File: src/rtl/mmio_pkg.sv
// mmio_pkg: shared constants for the MMIO bridge.
//   - Register byte offsets inside the 256-byte MMIO window.
//   - STATUS / CTRL bit positions.
//   - sat_nibble(): clamps a count to the 4-bit STATUS count field.
package mmio_pkg;

    localparam logic [7:0] OFF_TX_DATA   = 8'h00;
    localparam logic [7:0] OFF_STATUS    = 8'h04;
    localparam logic [7:0] OFF_TIMER     = 8'h08;
    localparam logic [7:0] OFF_TIMER_CMP = 8'h0C;
    localparam logic [7:0] OFF_CTRL      = 8'h10;
    localparam logic [7:0] OFF_TXCNT     = 8'h14;

    localparam int ST_FULL    = 0;
    localparam int ST_EMPTY   = 1;
    localparam int ST_MATCH   = 2;
    localparam int ST_OVF     = 3;
    localparam int ST_CNT_LSB = 4;

    localparam int CTRL_TIMER_EN = 0;
    localparam int CTRL_IRQ_EN   = 1;

    // STATUS only has four bits for the FIFO count; deeper FIFOs show 15.
    function automatic logic [3:0] sat_nibble(input logic [31:0] v);
        return (v > 32'd15) ? 4'hF : v[3:0];
    endfunction

endpackage

File: src/rtl/sync_fifo.sv
// sync_fifo: single-clock FIFO, no bypass (data written this cycle is
// visible at the head from the next cycle).
// Ports:
//   clk, reset (async, active-low)
//   push/wdata : write request; accepted when not full or when popping
//   pop        : remove head; ignored while empty
//   rdata      : head entry (storage reset to 0, so reads 0 after reset)
//   full, empty, count (log2(DEPTH)+1 bits)
module sync_fifo #(
    parameter int DEPTH = 8,
    parameter int WIDTH = 8
) (
    input  logic                     clk,
    input  logic                     reset,
    input  logic                     push,
    input  logic                     pop,
    input  logic [WIDTH-1:0]         wdata,
    output logic [WIDTH-1:0]         rdata,
    output logic                     full,
    output logic                     empty,
    output logic [$clog2(DEPTH):0]   count
);

    localparam int AW = $clog2(DEPTH);

    logic [WIDTH-1:0] r_mem [DEPTH];
    logic [AW-1:0]    r_wr_ptr;
    logic [AW-1:0]    r_rd_ptr;
    logic [AW:0]      r_count;

    logic w_do_pop;
    logic w_do_push;

    assign full      = (r_count == (AW+1)'(DEPTH));
    assign empty     = (r_count == '0);
    assign count     = r_count;
    assign rdata     = r_mem[r_rd_ptr];

    assign w_do_pop  = pop & ~empty;
    // A pop frees the slot in the same edge, so a push into a full FIFO
    // is fine when it coincides with a pop.
    assign w_do_push = push & (~full | w_do_pop);

    always_ff @(posedge clk or negedge reset) begin
        if (!reset) begin
            for (int i = 0; i < DEPTH; i++) r_mem[i] <= '0;
            r_wr_ptr <= '0;
            r_rd_ptr <= '0;
            r_count  <= '0;
        end else begin
            if (w_do_push) begin
                r_mem[r_wr_ptr] <= wdata;
                r_wr_ptr        <= r_wr_ptr + 1'b1;
            end
            if (w_do_pop) r_rd_ptr <= r_rd_ptr + 1'b1;
            case ({w_do_push, w_do_pop})
                2'b10:   r_count <= r_count + 1'b1;
                2'b01:   r_count <= r_count - 1'b1;
                default: r_count <= r_count;
            endcase
        end
    end

endmodule

File: src/rtl/mmio_bridge.sv
// mmio_bridge: decodes the single-cycle core's data port into RAM
// pass-through or a small MMIO block (TX byte FIFO + 32-bit timer).
// Reads are combinational; writes commit on the rising edge.
// Ports:
//   clk, reset (async, active-low)
//   DataAddr, write_data, write_ena, read_data : core data port
//   ram_a, ram_wd, ram_we, ram_rd              : data RAM port
//   tx_data, tx_valid, tx_ready                : byte sink handshake
//   irq                                        : timer interrupt (level)
// Build option: MMIO_TX_COUNT_EN adds read-only TXCNT (popped-byte count)
// at offset 0x14; otherwise that offset is unmapped.
module mmio_bridge
    import mmio_pkg::*;
#(
    parameter logic [31:0] MMIO_BASE  = 32'h8000_0000,
    parameter int          FIFO_DEPTH = 8
) (
    input  logic        clk,
    input  logic        reset,
    input  logic [31:0] DataAddr,
    input  logic [31:0] write_data,
    input  logic        write_ena,
    output logic [31:0] read_data,
    output logic [31:0] ram_a,
    output logic [31:0] ram_wd,
    output logic        ram_we,
    input  logic [31:0] ram_rd,
    output logic [7:0]  tx_data,
    output logic        tx_valid,
    input  logic        tx_ready,
    output logic        irq
);

    localparam int CW = $clog2(FIFO_DEPTH) + 1;

    logic          w_is_mmio;
    logic [5:0]    w_off;
    logic          w_wr;
    logic          w_push;
    logic          w_pop;
    logic          w_full;
    logic          w_empty;
    logic [CW-1:0] w_count;
    logic [3:0]    w_cnt_disp;
    logic          w_match_set;
    logic [31:0]   w_status;
    logic          w_unused_addr;

    logic [31:0]   r_timer;
    logic [31:0]   r_cmp;
    logic          r_timer_en;
    logic          r_irq_en;
    logic          r_match;
    logic          r_ovf;
`ifdef MMIO_TX_COUNT_EN
    logic [31:0]   r_txcnt;
`endif

    // Register decode ignores the byte lane bits.
    assign w_is_mmio     = (DataAddr[31:8] == MMIO_BASE[31:8]);
    assign w_off         = DataAddr[7:2];
    assign w_unused_addr = ^DataAddr[1:0];
    assign w_wr          = write_ena & w_is_mmio;

    assign ram_a  = DataAddr;
    assign ram_wd = write_data;
    assign ram_we = write_ena & ~w_is_mmio;

    assign w_push   = w_wr & (w_off == OFF_TX_DATA[7:2]);
    assign w_pop    = ~w_empty & tx_ready;
    assign tx_valid = ~w_empty;

    sync_fifo #(
        .DEPTH (FIFO_DEPTH),
        .WIDTH (8)
    ) u_fifo (
        .clk   (clk),
        .reset (reset),
        .push  (w_push),
        .pop   (w_pop),
        .wdata (write_data[7:0]),
        .rdata (tx_data),
        .full  (w_full),
        .empty (w_empty),
        .count (w_count)
    );

    assign w_cnt_disp  = sat_nibble(32'(w_count));
    assign w_match_set = r_timer_en & (r_timer == r_cmp);
    assign irq         = r_match & r_irq_en;

    always_comb begin
        w_status                          = '0;
        w_status[ST_FULL]                 = w_full;
        w_status[ST_EMPTY]                = w_empty;
        w_status[ST_MATCH]                = r_match;
        w_status[ST_OVF]                  = r_ovf;
        w_status[ST_CNT_LSB+3:ST_CNT_LSB] = w_cnt_disp;
    end

    always_comb begin
        read_data = '0;
        if (!w_is_mmio) begin
            read_data = ram_rd;
        end else begin
            case (w_off)
                OFF_STATUS[7:2]:    read_data = w_status;
                OFF_TIMER[7:2]:     read_data = r_timer;
                OFF_TIMER_CMP[7:2]: read_data = r_cmp;
                OFF_CTRL[7:2]: begin
                    read_data[CTRL_TIMER_EN] = r_timer_en;
                    read_data[CTRL_IRQ_EN]   = r_irq_en;
                end
`ifdef MMIO_TX_COUNT_EN
                OFF_TXCNT[7:2]:     read_data = r_txcnt;
`endif
                default:            read_data = '0;
            endcase
        end
    end

    always_ff @(posedge clk or negedge reset) begin
        if (!reset) begin
            r_timer    <= '0;
            r_cmp      <= '0;
            r_timer_en <= 1'b0;
            r_irq_en   <= 1'b0;
            r_match    <= 1'b0;
            r_ovf      <= 1'b0;
        end else begin
            if (w_wr && w_off == OFF_TIMER[7:2])
                r_timer <= write_data;
            else if (r_timer_en)
                r_timer <= r_timer + 32'd1;

            if (w_wr && w_off == OFF_TIMER_CMP[7:2])
                r_cmp <= write_data;

            if (w_wr && w_off == OFF_CTRL[7:2]) begin
                r_timer_en <= write_data[CTRL_TIMER_EN];
                r_irq_en   <= write_data[CTRL_IRQ_EN];
            end

            // Sticky flags: a new set event wins over a same-cycle clear.
            if (w_match_set)
                r_match <= 1'b1;
            else if (w_wr && w_off == OFF_STATUS[7:2] && write_data[ST_MATCH])
                r_match <= 1'b0;

            if (w_push && w_full && !w_pop)
                r_ovf <= 1'b1;
            else if (w_wr && w_off == OFF_STATUS[7:2] && write_data[ST_OVF])
                r_ovf <= 1'b0;
        end
    end

`ifdef MMIO_TX_COUNT_EN
    always_ff @(posedge clk or negedge reset) begin
        if (!reset)     r_txcnt <= '0;
        else if (w_pop) r_txcnt <= r_txcnt + 32'd1;
    end
`endif

endmodule

File: config.mk
export PLATFORM = asap7
export DESIGN_NAME = mmio_bridge
export DESIGN_NICKNAME = d
export VERILOG_FILES = /design/src/rtl/mmio_pkg.sv /design/src/rtl/sync_fifo.sv /design/src/rtl/mmio_bridge.sv
export SDC_FILE = /design/constraint.sdc
export NUM_CORES = 1
export LEC_CHECK = 0
export ABC_AREA = 1
export CAP_MARGIN = 10
export CORE_ASPECT_RATIO = 0.5
export CORE_MARGIN = 1
export CORE_UTILIZATION = 64
export CORNER = WC
export CTS_CLUSTER_SIZE = 30
export DETAILED_ROUTE_END_ITERATION = 8
export DONT_BUFFER_PORTS = 1
export PLACE_DENSITY = 0.9
export SLEW_MARGIN = 10
export SYNTH_ARGS = -nofsm -noshare
export SYNTH_HDL_FRONTEND = slang
export SYNTH_SLANG_ARGS = --single-unit
File: constraint.sdc
# times in ps, capacitances in fF
create_clock -name clk -period 710 [get_ports clk]
set_clock_uncertainty 20 [all_clocks]
set_input_delay 142 -clock clk [delete_from_list [all_inputs] [get_ports clk]]
set_output_delay 142 -clock clk [all_outputs]
set_load 2 [all_outputs]
==> results of run 1 <==
[routing by layer]
layer / wire [um] / vias to the layer above / track usage, %
M5: 168 / 6 / 4.175
M6: 0 / 2 / 0
M2: 921 / 5508 / 29.39
M3: 1579 / 1071 / 26.77
M4: 537 / 264 / 4.468
M7: 1 / - / 0
M1: - / 3650 / -
[logic make-up after synthesis]
logic type,after synthesis,share of synthesized area (%)
AO/OA/AOI/OAI,343,28.06
XOR/XNOR,27,3.009
adder cells (fa/ha/maj),1,0.1418
buffers and inverters,320,12.89
flip-flops,142,37.41
other,1,0.03040
AND/OR/NAND/NOR,276,18.46
[timing repair]
action                                  CTS  global route
hold endpoints to repair                159            29
hold buffers                             18             7
endpoints found under the setup margin    2             0
setup buffers                             5             0
[layout make-up]
cell class | instances | area (um2) | area share, %
multi-input cells | 647 | 71.49 | 46.70
flip-flops and latches | 142 | 53.83 | 35.17
inverters | 207 | 9.229 | 6.029
tie cells | 142 | 6.211 | 4.058
repair buffers | 54 | 5.088 | 3.324
clock buffers | 24 | 4.374 | 2.857
well taps | 76 | 2.216 | 1.448
clock inverters | 8 | 0.6415 | 0.4191
[report_power, final]
part / switching, mW / internal [mW]
registers: 0.00521 / 0.123
logic: 0.0691 / 0.0549
clock network: 0.0744 / 0.102
total: 0.149 / 0.280
[worst max path at each step]
stage               cells after the start          startpoint            end  slack (ps)
floorplan                               7        DataAddr[28]  read_data[11]          80
global placement                        6        DataAddr[28]  read_data[22]          68
detailed placement                      6        DataAddr[28]  read_data[21]          55
CTS                                     6  u_fifo.r_rd_ptr[0]     tx_data[3]          46
global route                            6  u_fifo.r_rd_ptr[0]     tx_data[3]          27
finish                                  6  u_fifo.r_rd_ptr[0]     tx_data[3]          43
[state kept, by name, indices dropped and copies added, names as in the netlist]
name,count
r_timer_en,1
r_ovf,1
r_timer,32
u_fifo.r_mem,64
u_fifo.r_wr_ptr,3
r_cmp,32
r_irq_en,1
r_match,1
u_fifo.count,4
u_fifo.r_rd_ptr,3
[metrics by stage]
stage	instance area [um2]	instances	utilization, %
finish	153.1	1300	70.48
global route	153.1	1300	70.48
CTS	151.7	1291	69.84
detailed placement	144.9	1236	66.70
global placement	144.9	1236	66.70
floorplan	150.1	1251	-
[cell usage in the layout (no fill, tap or decap), types with 5 or more instances in the layout]
master       instances
NAND2x2              5
OA21x2             104
XOR2x2              24
INVx2                8
OA22x2               7
AND3x1              14
TIEHIx1            142
OAI21x1             86
AO221x1             46
INVx1              197
BUFx10              19
NAND3x1              7
NOR2x2               5
NOR2x1              61
BUFx3                6
DFFASRHQNx1        142
OR3x1               17
AOI22x1             26
AO22x1              19
AOI21x1              6
NAND2x1            140
AO21x1              37
BUFx2               44
INVx3                8
[synthesized netlist by cell type]
library cell | n | share of area, %
AO21x2 | 3 | 0.21
NAND2x2 | 5 | 0.51
AO22x1 | 19 | 1.7
AND5x1 | 4 | 0.32
NOR3x2 | 1 | 0.20
NAND3x1 | 7 | 0.78
AO221x1 | 46 | 4.7
AND4x1 | 4 | 0.28
AOI21x1 | 6 | 0.49
OR2x2 | 1 | 0.061
OA22x2 | 7 | 0.71
AOI22x1 | 26 | 2.6
AND3x1 | 14 | 0.85
DFFASRHQNx1 | 142 | 37
OA211x2 | 3 | 0.24
NAND3x2 | 2 | 0.41
AND2x4 | 3 | 0.30
FAx1 | 1 | 0.14
BUFx12f | 1 | 0.18
AO21x1 | 37 | 2.2
INVx2 | 8 | 0.32
INVx3 | 2 | 0.10
BUFx2 | 87 | 4.4
OR3x2 | 1 | 0.071
INVx1 | 197 | 6.0
OAI22x1 | 1 | 0.10
AND2x2 | 3 | 0.18
NOR2x1 | 61 | 3.7
OR3x1 | 17 | 1.0
OAI21x1 | 86 | 7.0
TIEHIx1 | 1 | 0.030
NOR3x1 | 4 | 0.45
OA21x2 | 104 | 7.4
BUFx6f | 8 | 0.81
AOI221x1 | 4 | 0.57
NAND2x1 | 140 | 8.5
OR4x1 | 4 | 0.28
AOI211x1 | 1 | 0.12
BUFx4f | 2 | 0.16
NOR2x2 | 5 | 0.51
XOR2x2 | 24 | 2.7
XNOR2x2 | 3 | 0.33
BUFx3 | 15 | 0.91
==> flow_metrics.py, run 1 <==
metrics = {
    "placed_design": {
        "io_buffers": 0,
        "place_ws_ps": 54.70,
        "hpwl_um": 2309,
        "routabilityCongestion": 0.6072,
    },
    "flow_run": {
        "drv_cap": 0,
    },
    "worst_setup_path": {
        "worst-setup-path-type": "reg -> out",
        "critPathMaxFanout": 17,
        "cp_data_required_time_ps": 548,
        "crit_top_cell": "OA21x2",
        "rrSetupSlack_ps": 128,
        "critPathLaunchType": "register",
        "end_kind": "output pin",
        "cp_slowest_cell": "DFFASRHQNx1",
        "worstPathCellList": "INVx1 > BUFx2 > OA21x2 > OA21x2 > AO221x1 > AO21x1",
        "reg2reg_to": "u_fifo.count[2]",
        "regToRegStartpoint": "u_fifo.count[2]",
        "r2r.worst_path.cells": 11,
        "critical_path.top_delay_family": "compound AO/OA/AOI/OAI gates",
        "crit_path_max_incr_delay_ps": 113,
        "cp_data_arrival_time_ps": 505,
        "cp.buffers_inverters": 2,
    },
    "cts": {
        "cts_tree": "built",
        "cts.reportedPaths.clkPinSlew_ps": 23,
        "insertion_delay_ps": 127,
        "cts_max_level": 4,
        "root_buffer": "BUFx4",
        "clk_path_buf_depth": 2,
        "numCtsBuffers": 17,
        "cts.sinks": 142,
    },
    "routing": {
        "routedWlPerCell_um": 2.468,
        "wirelength_um": 3208,
        "routed-via-count": 10500,
        "drtIter0Drc": 361,
        "drc_errors": 0,
        "drtAntennaViolNets": 0,
        "drt_first_pass_iters": 4,
        "via_per_inst": 8.078,
    },
    "power_and_ir_drop": {
        "finalPower_uw": 430.5,
        "p_per_area_nw_per_um2": 2812,
        "ir_drop_uv": 1689,
        "power_leakage_nw": 1692,
    },
    "floorplanning": {
        "core_um2": 217.2,
        "die_h_um": 12.60,
        "io-pin-count": 207,
        "die_w_um": 23.21,
        "start_util_pct": 66.26,
        "num_rows": 38,
        "dieArea_um2": 292.5,
    },
    "global_route": {
        "grt_max_degree": 143,
        "grt_pass1_vias": 9491,
        "overflow": 0,
        "track_usage_pct": 13.19,
        "grt_pass1_wl_um": 4917,
    },
    "min_path": {
        "hold_class": "in -> reg",
        "min_from": "write_data[15]",
        "holdPathEnd": "r_timer[15]",
        "whs_path_depth": 2,
    },
    "layout": {
        "drive_gt1_share_pct": 21.32,
        "nets": 1312,
        "n_fill_cell": 979,
        "antenna_cells": 0,
        "syn_to_final_growth_pct": 6.372,
    },
    "synthesis": {
        "ys_ff_latch": 142,
        "ys_warn_count": 1,
        "synthesis.area_um2": 143.9,
        "syn-mean-instance-area_um2": 0.1296,
        "ys_seq_area_share_pct": 37.41,
        "netlist_instances": 1110,
        "synthDistinctLibCells": 43,
    },
    "timing": {
        "final.setup.worst_slack_ps": 42.51,
        "tightest_slew_ps": 197.0,
        "fin_crit_ps": 667.5,
        "whs_ps": 6.207,
        "relSlewSlack_pct": 38.45,
        "slew_viol_final": 0,
        "rsz0062_at_grt": "no",
        "fin_crit_sh_pct": 94.01,
        "tns_ps": 0,
        "finalSetupViolCount": 0,
        "fmax_ghz": 1.498,
        "finalHoldViolations": 0,
    },
    "outcome": {
        "status": "finished, final reports clean",
    },
}
No activity file was read; power rests on OpenSTA's default activity.
==> inputs of run 2 (changes only) <==
Settings changed: CORE_UTILIZATION 64 to 66, CTS_BUF_LIST set to BUFx8_ASAP7_75t_R, PLACE_DENSITY 0.9 to 0.93.
Clock period 710 ps to 840 ps, I/O delays scaled along.
==> flow_metrics.py, run 2 (synthesis gave the netlist of run 1 again) <==
metrics = {
    "floorplanning": {
        "core_um2": 213.9,
        "start_util_pct": 67.29,
        "io-pin-count": 207,
        "dieArea_um2": 284.7,
        "num_rows": 38,
        "die_h_um": 12.44,
        "die_w_um": 22.88,
    },
    "outcome": {
        "violations": "max-slew violations",
        "status": "finished with violations",
    },
    "global_route": {
        "grt-busiest-layer": "M3",
        "grt_max_degree": 143,
        "track_usage_pct": 13.36,
        "grt_use_m2_pct": 28.58,
        "grtUsagem3_pct": 28.81,
        "grt_pass1_wl_um": 4814,
        "overflow": 0,
        "gr-usage-m4_pct": 4.836,
        "grt_pass1_vias": 9327,
    },
    "layout": {
        "nets": 1270,
        "regMostFlops": "u_fifo.r_mem",
        "mostFrequentLayoutCells": "INVx1, DFFASRHQNx1, TIEHIx1",
        "final_common_cell": "INVx1",
        "antenna_cells": 0,
        "top_regs": "u_fifo.r_mem x64, r_cmp x32, r_timer x32",
        "largest_reg_flops": 64,
        "drive_gt1_share_pct": 18.29,
        "syn_to_final_growth_pct": 3.040,
    },
    "cts": {
        "hold_buffers": 0,
        "cts.reportedPaths.clkPinSlew_ps": 25,
        "cts.sinks": 142,
        "cts_max_level": 4,
        "ctsResizeCount": 0,
        "root_buffer": "BUFx8",
        "cts_tree": "built",
        "insertion_delay_ps": 94,
        "clk_path_buf_depth": 2,
        "numCtsBuffers": 17,
        "cts_setup_buffers": 0,
    },
    "power_and_ir_drop": {
        "ir_drop_uv": 1473,
        "finalPower_uw": 329.2,
        "power_leakage_nw": 1600,
        "p_per_area_nw_per_um2": 2220,
    },
    "timing": {
        "rsz0062_at_grt": "no",
        "relSlewSlack_pct": -4.662,
        "slew_viol_final": 27,
        "fin_crit_sh_pct": 93.67,
        "whs_ps": 22.95,
        "finalHoldViolations": 0,
        "fin_crit_ps": 786.8,
        "finalSetupViolCount": 0,
        "tightest_slew_ps": 334.9,
        "fmax_ghz": 1.271,
        "tns_ps": 0,
    },
    "routing": {
        "wirelength_um": 3109,
        "via_per_inst": 8.116,
        "drtIter0Drc": 316,
        "routed-via-count": 10200,
        "drtAntennaViolNets": 0,
        "drt_first_pass_iters": 6,
        "routedWlPerCell_um": 2.473,
        "drc_errors": 0,
    },
    "worst_setup_path": {
        "end_kind": "output pin",
        "worst-setup-path-type": "reg -> out",
        "cp_data_arrival_time_ps": 599,
        "critPathLaunchType": "register",
        "critPathMaxFanout": 18,
        "cp_data_required_time_ps": 652,
    },
    "placed_design": {
        "routabilityCongestion": 0.5963,
        "hpwl_um": 2283,
        "io_buffers": 0,
    },
    "flow_run": {
        "drv_cap": 0,
    },
    "min_path": {
        "hold_class": "in -> async",
    },
}
run 2: cell types whose count changed in the layout (fill, tap and decap cells not counted):
cell,change
BUFx8,+17
BUFx2,-36
INVx5,-2
INVx1,+2
BUFx3,-6
BUFx24,-2
BUFx10,-19
BUFx4,-1
INVx4,+4
run 2: layout make-up:
type | count | area, um2
Tap cell | 76 | 2.216
Inverter | 207 | 9.229
Timing Repair Buffer | 12 | 1.108
Multi-Input combinational cell | 647 | 71.49
Fill cell | 958 | 65.58
Clock buffer | 19 | 3.324
Sequential cell | 142 | 53.83
Tie cell | 142 | 6.211
Clock inverter | 12 | 0.8748
run 2: through the flow:
stage / instance area [um2] / util, % / cells / worst slack [ps]
final: 148.3 / 69.33 / 1257 / 53.18
after global routing: 148.3 / 69.33 / 1257 / 31.26
after CTS: 148.3 / 69.33 / 1257 / 57.35
after detailed placement: 144.1 / 67.37 / 1226 / 101.9
after global placement: 144.1 / 67.37 / 1226 / 108.5
after floorplan: 150.1 / - / 1251 / 158.2
run 2: worst paths after layout:
path	end	cells after the start	slack, ps	from
setup / recovery	tx_data[5]	6	53	u_fifo.r_rd_ptr[0]
hold / removal	u_fifo.r_mem[40]	0	23	reset
setup reg to reg	u_fifo.count[2]	11	266	u_fifo.count[2]
hold reg to reg	u_fifo.r_mem[36]	2	83	u_fifo.r_mem[36]
max in group asynchronous	r_timer[24]	0	663	reset
min in group clk	r_timer[27]	2	55	write_data[27]
run 2: metal layers:
layer	vias up	routed length [um]
M1	3564	-
M2	5423	925
M3	958	1570
M4	253	483
M5	2	127
M6	2	0
M7	-	3
run 2: critical path: stages (launching register included):
cell	delay, ps
DFFASRHQNx1	97
INVx1	109
NOR2x1	141
NAND2x1	38
OA211x2	46
NOR2x1	16
AO21x1	54
run 2: report_power, final:
part           internal [mW]  total, mW  leakage (nW)  switching, mW
registers              0.104      0.111           293        0.00717
logic                 0.0405     0.0929          1230         0.0512
clock network         0.0640      0.125          75.4         0.0610
total                  0.208      0.329          1600          0.119
==> inputs of run 3 (changes only) <==
Settings changed: CTS_BUF_LIST BUFx8_ASAP7_75t_R to BUFx16f_ASAP7_75t_R.
==> flow_metrics.py, run 3 (synthesis gave the netlist of run 1 again) <==
metrics = {
    "outcome": {
        "status": "finished, final reports clean",
    },
    "layout": {
        "mostFrequentLayoutCells": "INVx1, DFFASRHQNx1, TIEHIx1",
        "largest_reg_flops": 64,
        "antenna_cells": 0,
        "drive_gt1_share_pct": 18.29,
        "n_fill_cell": 939,
        "regMostFlops": "u_fifo.r_mem",
        "syn_to_final_growth_pct": 4.600,
        "top_regs": "u_fifo.r_mem x64, r_cmp x32, r_timer x32",
        "final_common_cell": "INVx1",
        "nets": 1270,
        "stdcell_area_um2": 150.5,
    },
    "routing": {
        "drc_errors": 0,
        "wl_m2_um": 951,
        "routed-via-count": 10250,
        "wl_m3_um": 1606,
        "drtIter0Drc": 349,
        "wirelength_um": 3170,
        "drtAntennaViolNets": 0,
        "routedWlPerCell_um": 2.522,
        "drt_first_pass_iters": 6,
        "m4WireLength_um": 473,
        "via_per_inst": 8.153,
    },
    "global_route": {
        "grt_pass1_wl_um": 4904,
        "overflow": 0,
        "track_usage_pct": 13.63,
        "grt_pass1_vias": 9468,
        "grt_max_degree": 143,
    },
    "worst_setup_path": {
        "critPathMaxFanout": 18,
        "rrSetupSlack_ps": 260,
        "worst-setup-path-type": "reg -> out",
        "reg2reg_to": "u_fifo.count[2]",
        "critPathLaunchType": "register",
        "cp_data_arrival_time_ps": 588,
        "regToRegStartpoint": "u_fifo.count[2]",
        "r2r.worst_path.cells": 11,
        "end_kind": "output pin",
        "cp_data_required_time_ps": 652,
    },
    "floorplanning": {
        "die_w_um": 22.88,
        "num_rows": 38,
        "die_h_um": 12.44,
        "start_util_pct": 67.29,
        "core_um2": 213.9,
        "dieArea_um2": 284.7,
        "io-pin-count": 207,
    },
    "placed_design": {
        "place_ws_ps": 101.9,
        "hpwl_um": 2283,
        "placed_area_um2": 144.1,
        "io_buffers": 0,
        "routabilityCongestion": 0.5963,
    },
    "cts": {
        "hold_buffers": 0,
        "clk_path_buf_depth": 2,
        "cts_max_level": 4,
        "insertion_delay_ps": 84,
        "root_buffer": "BUFx16f",
        "numCtsBuffers": 17,
        "cts.reportedPaths.clkPinSlew_ps": 16,
        "cts_setup_buffers": 0,
        "cts_tree": "built",
        "cts.sinks": 142,
        "ctsResizeCount": 0,
    },
    "flow_run": {
        "drv_cap": 0,
    },
    "timing": {
        "finalHoldViolations": 0,
        "finalSetupViolCount": 0,
        "final.setup.worst_slack_ps": 64.01,
        "tightest_slew_ps": 309.2,
        "tns_ps": 0,
        "relSlewSlack_pct": 3.377,
        "whs_ps": 35.34,
        "slew_viol_final": 0,
        "fmax_ghz": 1.289,
        "fin_crit_ps": 776.0,
        "fin_crit_sh_pct": 92.38,
        "rsz0062_at_grt": "no",
    },
    "min_path": {
        "hold_class": "in -> async",
    },
    "power_and_ir_drop": {
        "p_per_area_nw_per_um2": 2588,
        "ir_drop_uv": 1896,
        "power_leakage_nw": 1659,
    },
}
run 3: worst max-delay path by stage:
| stage | start | to | slack (ps) | depth (start not counted) |
|---|---|---|---|---|
| after floorplan | DataAddr[28] | read_data[11] | 158 | 7 |
| after global placement | DataAddr[5] | read_data[22] | 108 | 7 |
| after detailed placement | DataAddr[28] | read_data[11] | 102 | 6 |
| after CTS | u_fifo.r_rd_ptr[0] | tx_data[3] | 68 | 6 |
| after global routing | u_fifo.r_rd_ptr[0] | tx_data[5] | 48 | 6 |
| final | u_fifo.r_rd_ptr[0] | tx_data[3] | 64 | 6 |
run 3: report_power, final:
group | switching, mW | leakage [nW] | total, mW | internal (mW)
registers | 0.00729 | 293 | 0.112 | 0.104
clock network | 0.0712 | 134 | 0.184 | 0.113
logic | 0.0516 | 1230 | 0.0934 | 0.0405
run 3: area by class of cell:
cell class	instances	area (um2)	share of cell area, %
multi-input combinational	647	71.49	47.49
sequential	142	53.83	35.76
inverter	207	9.229	6.131
tie	142	6.211	4.126
clock buffer	17	5.453	3.623
tap	76	2.216	1.472
timing repair buffer	12	1.108	0.7361
clock inverter	14	0.9914	0.6587
run 3: critical path, stage by stage, from the launching register on:
cell         delay (ps)
DFFASRHQNx1          94
INVx1               111
NOR2x1              142
NAND2x1              43
OA211x2              47
NOR2x1               15
AO21x1               50
run 3: metal layers:
layer	up-vias	share of wire (%)	GRT usage, %
M7	-	0	0
M6	0	0.032	0
M5	4	4.3	3.630
M4	243	15	4.755
M3	939	51	29.61
M2	5498	30	28.60
M1	3564	-	-
run 3: metrics by stage:
| stage | util [%] | instances | power, mW |
|---|---|---|---|
| floorplan | - | 1251 | 0.2020 |
| global placement | 67.37 | 1226 | 0.2040 |
| detailed placement | 67.37 | 1226 | 0.2056 |
| CTS | 70.38 | 1257 | 0.3888 |
| global route | 70.38 | 1257 | 0.3986 |
| finish | 70.38 | 1257 | 0.3896 |
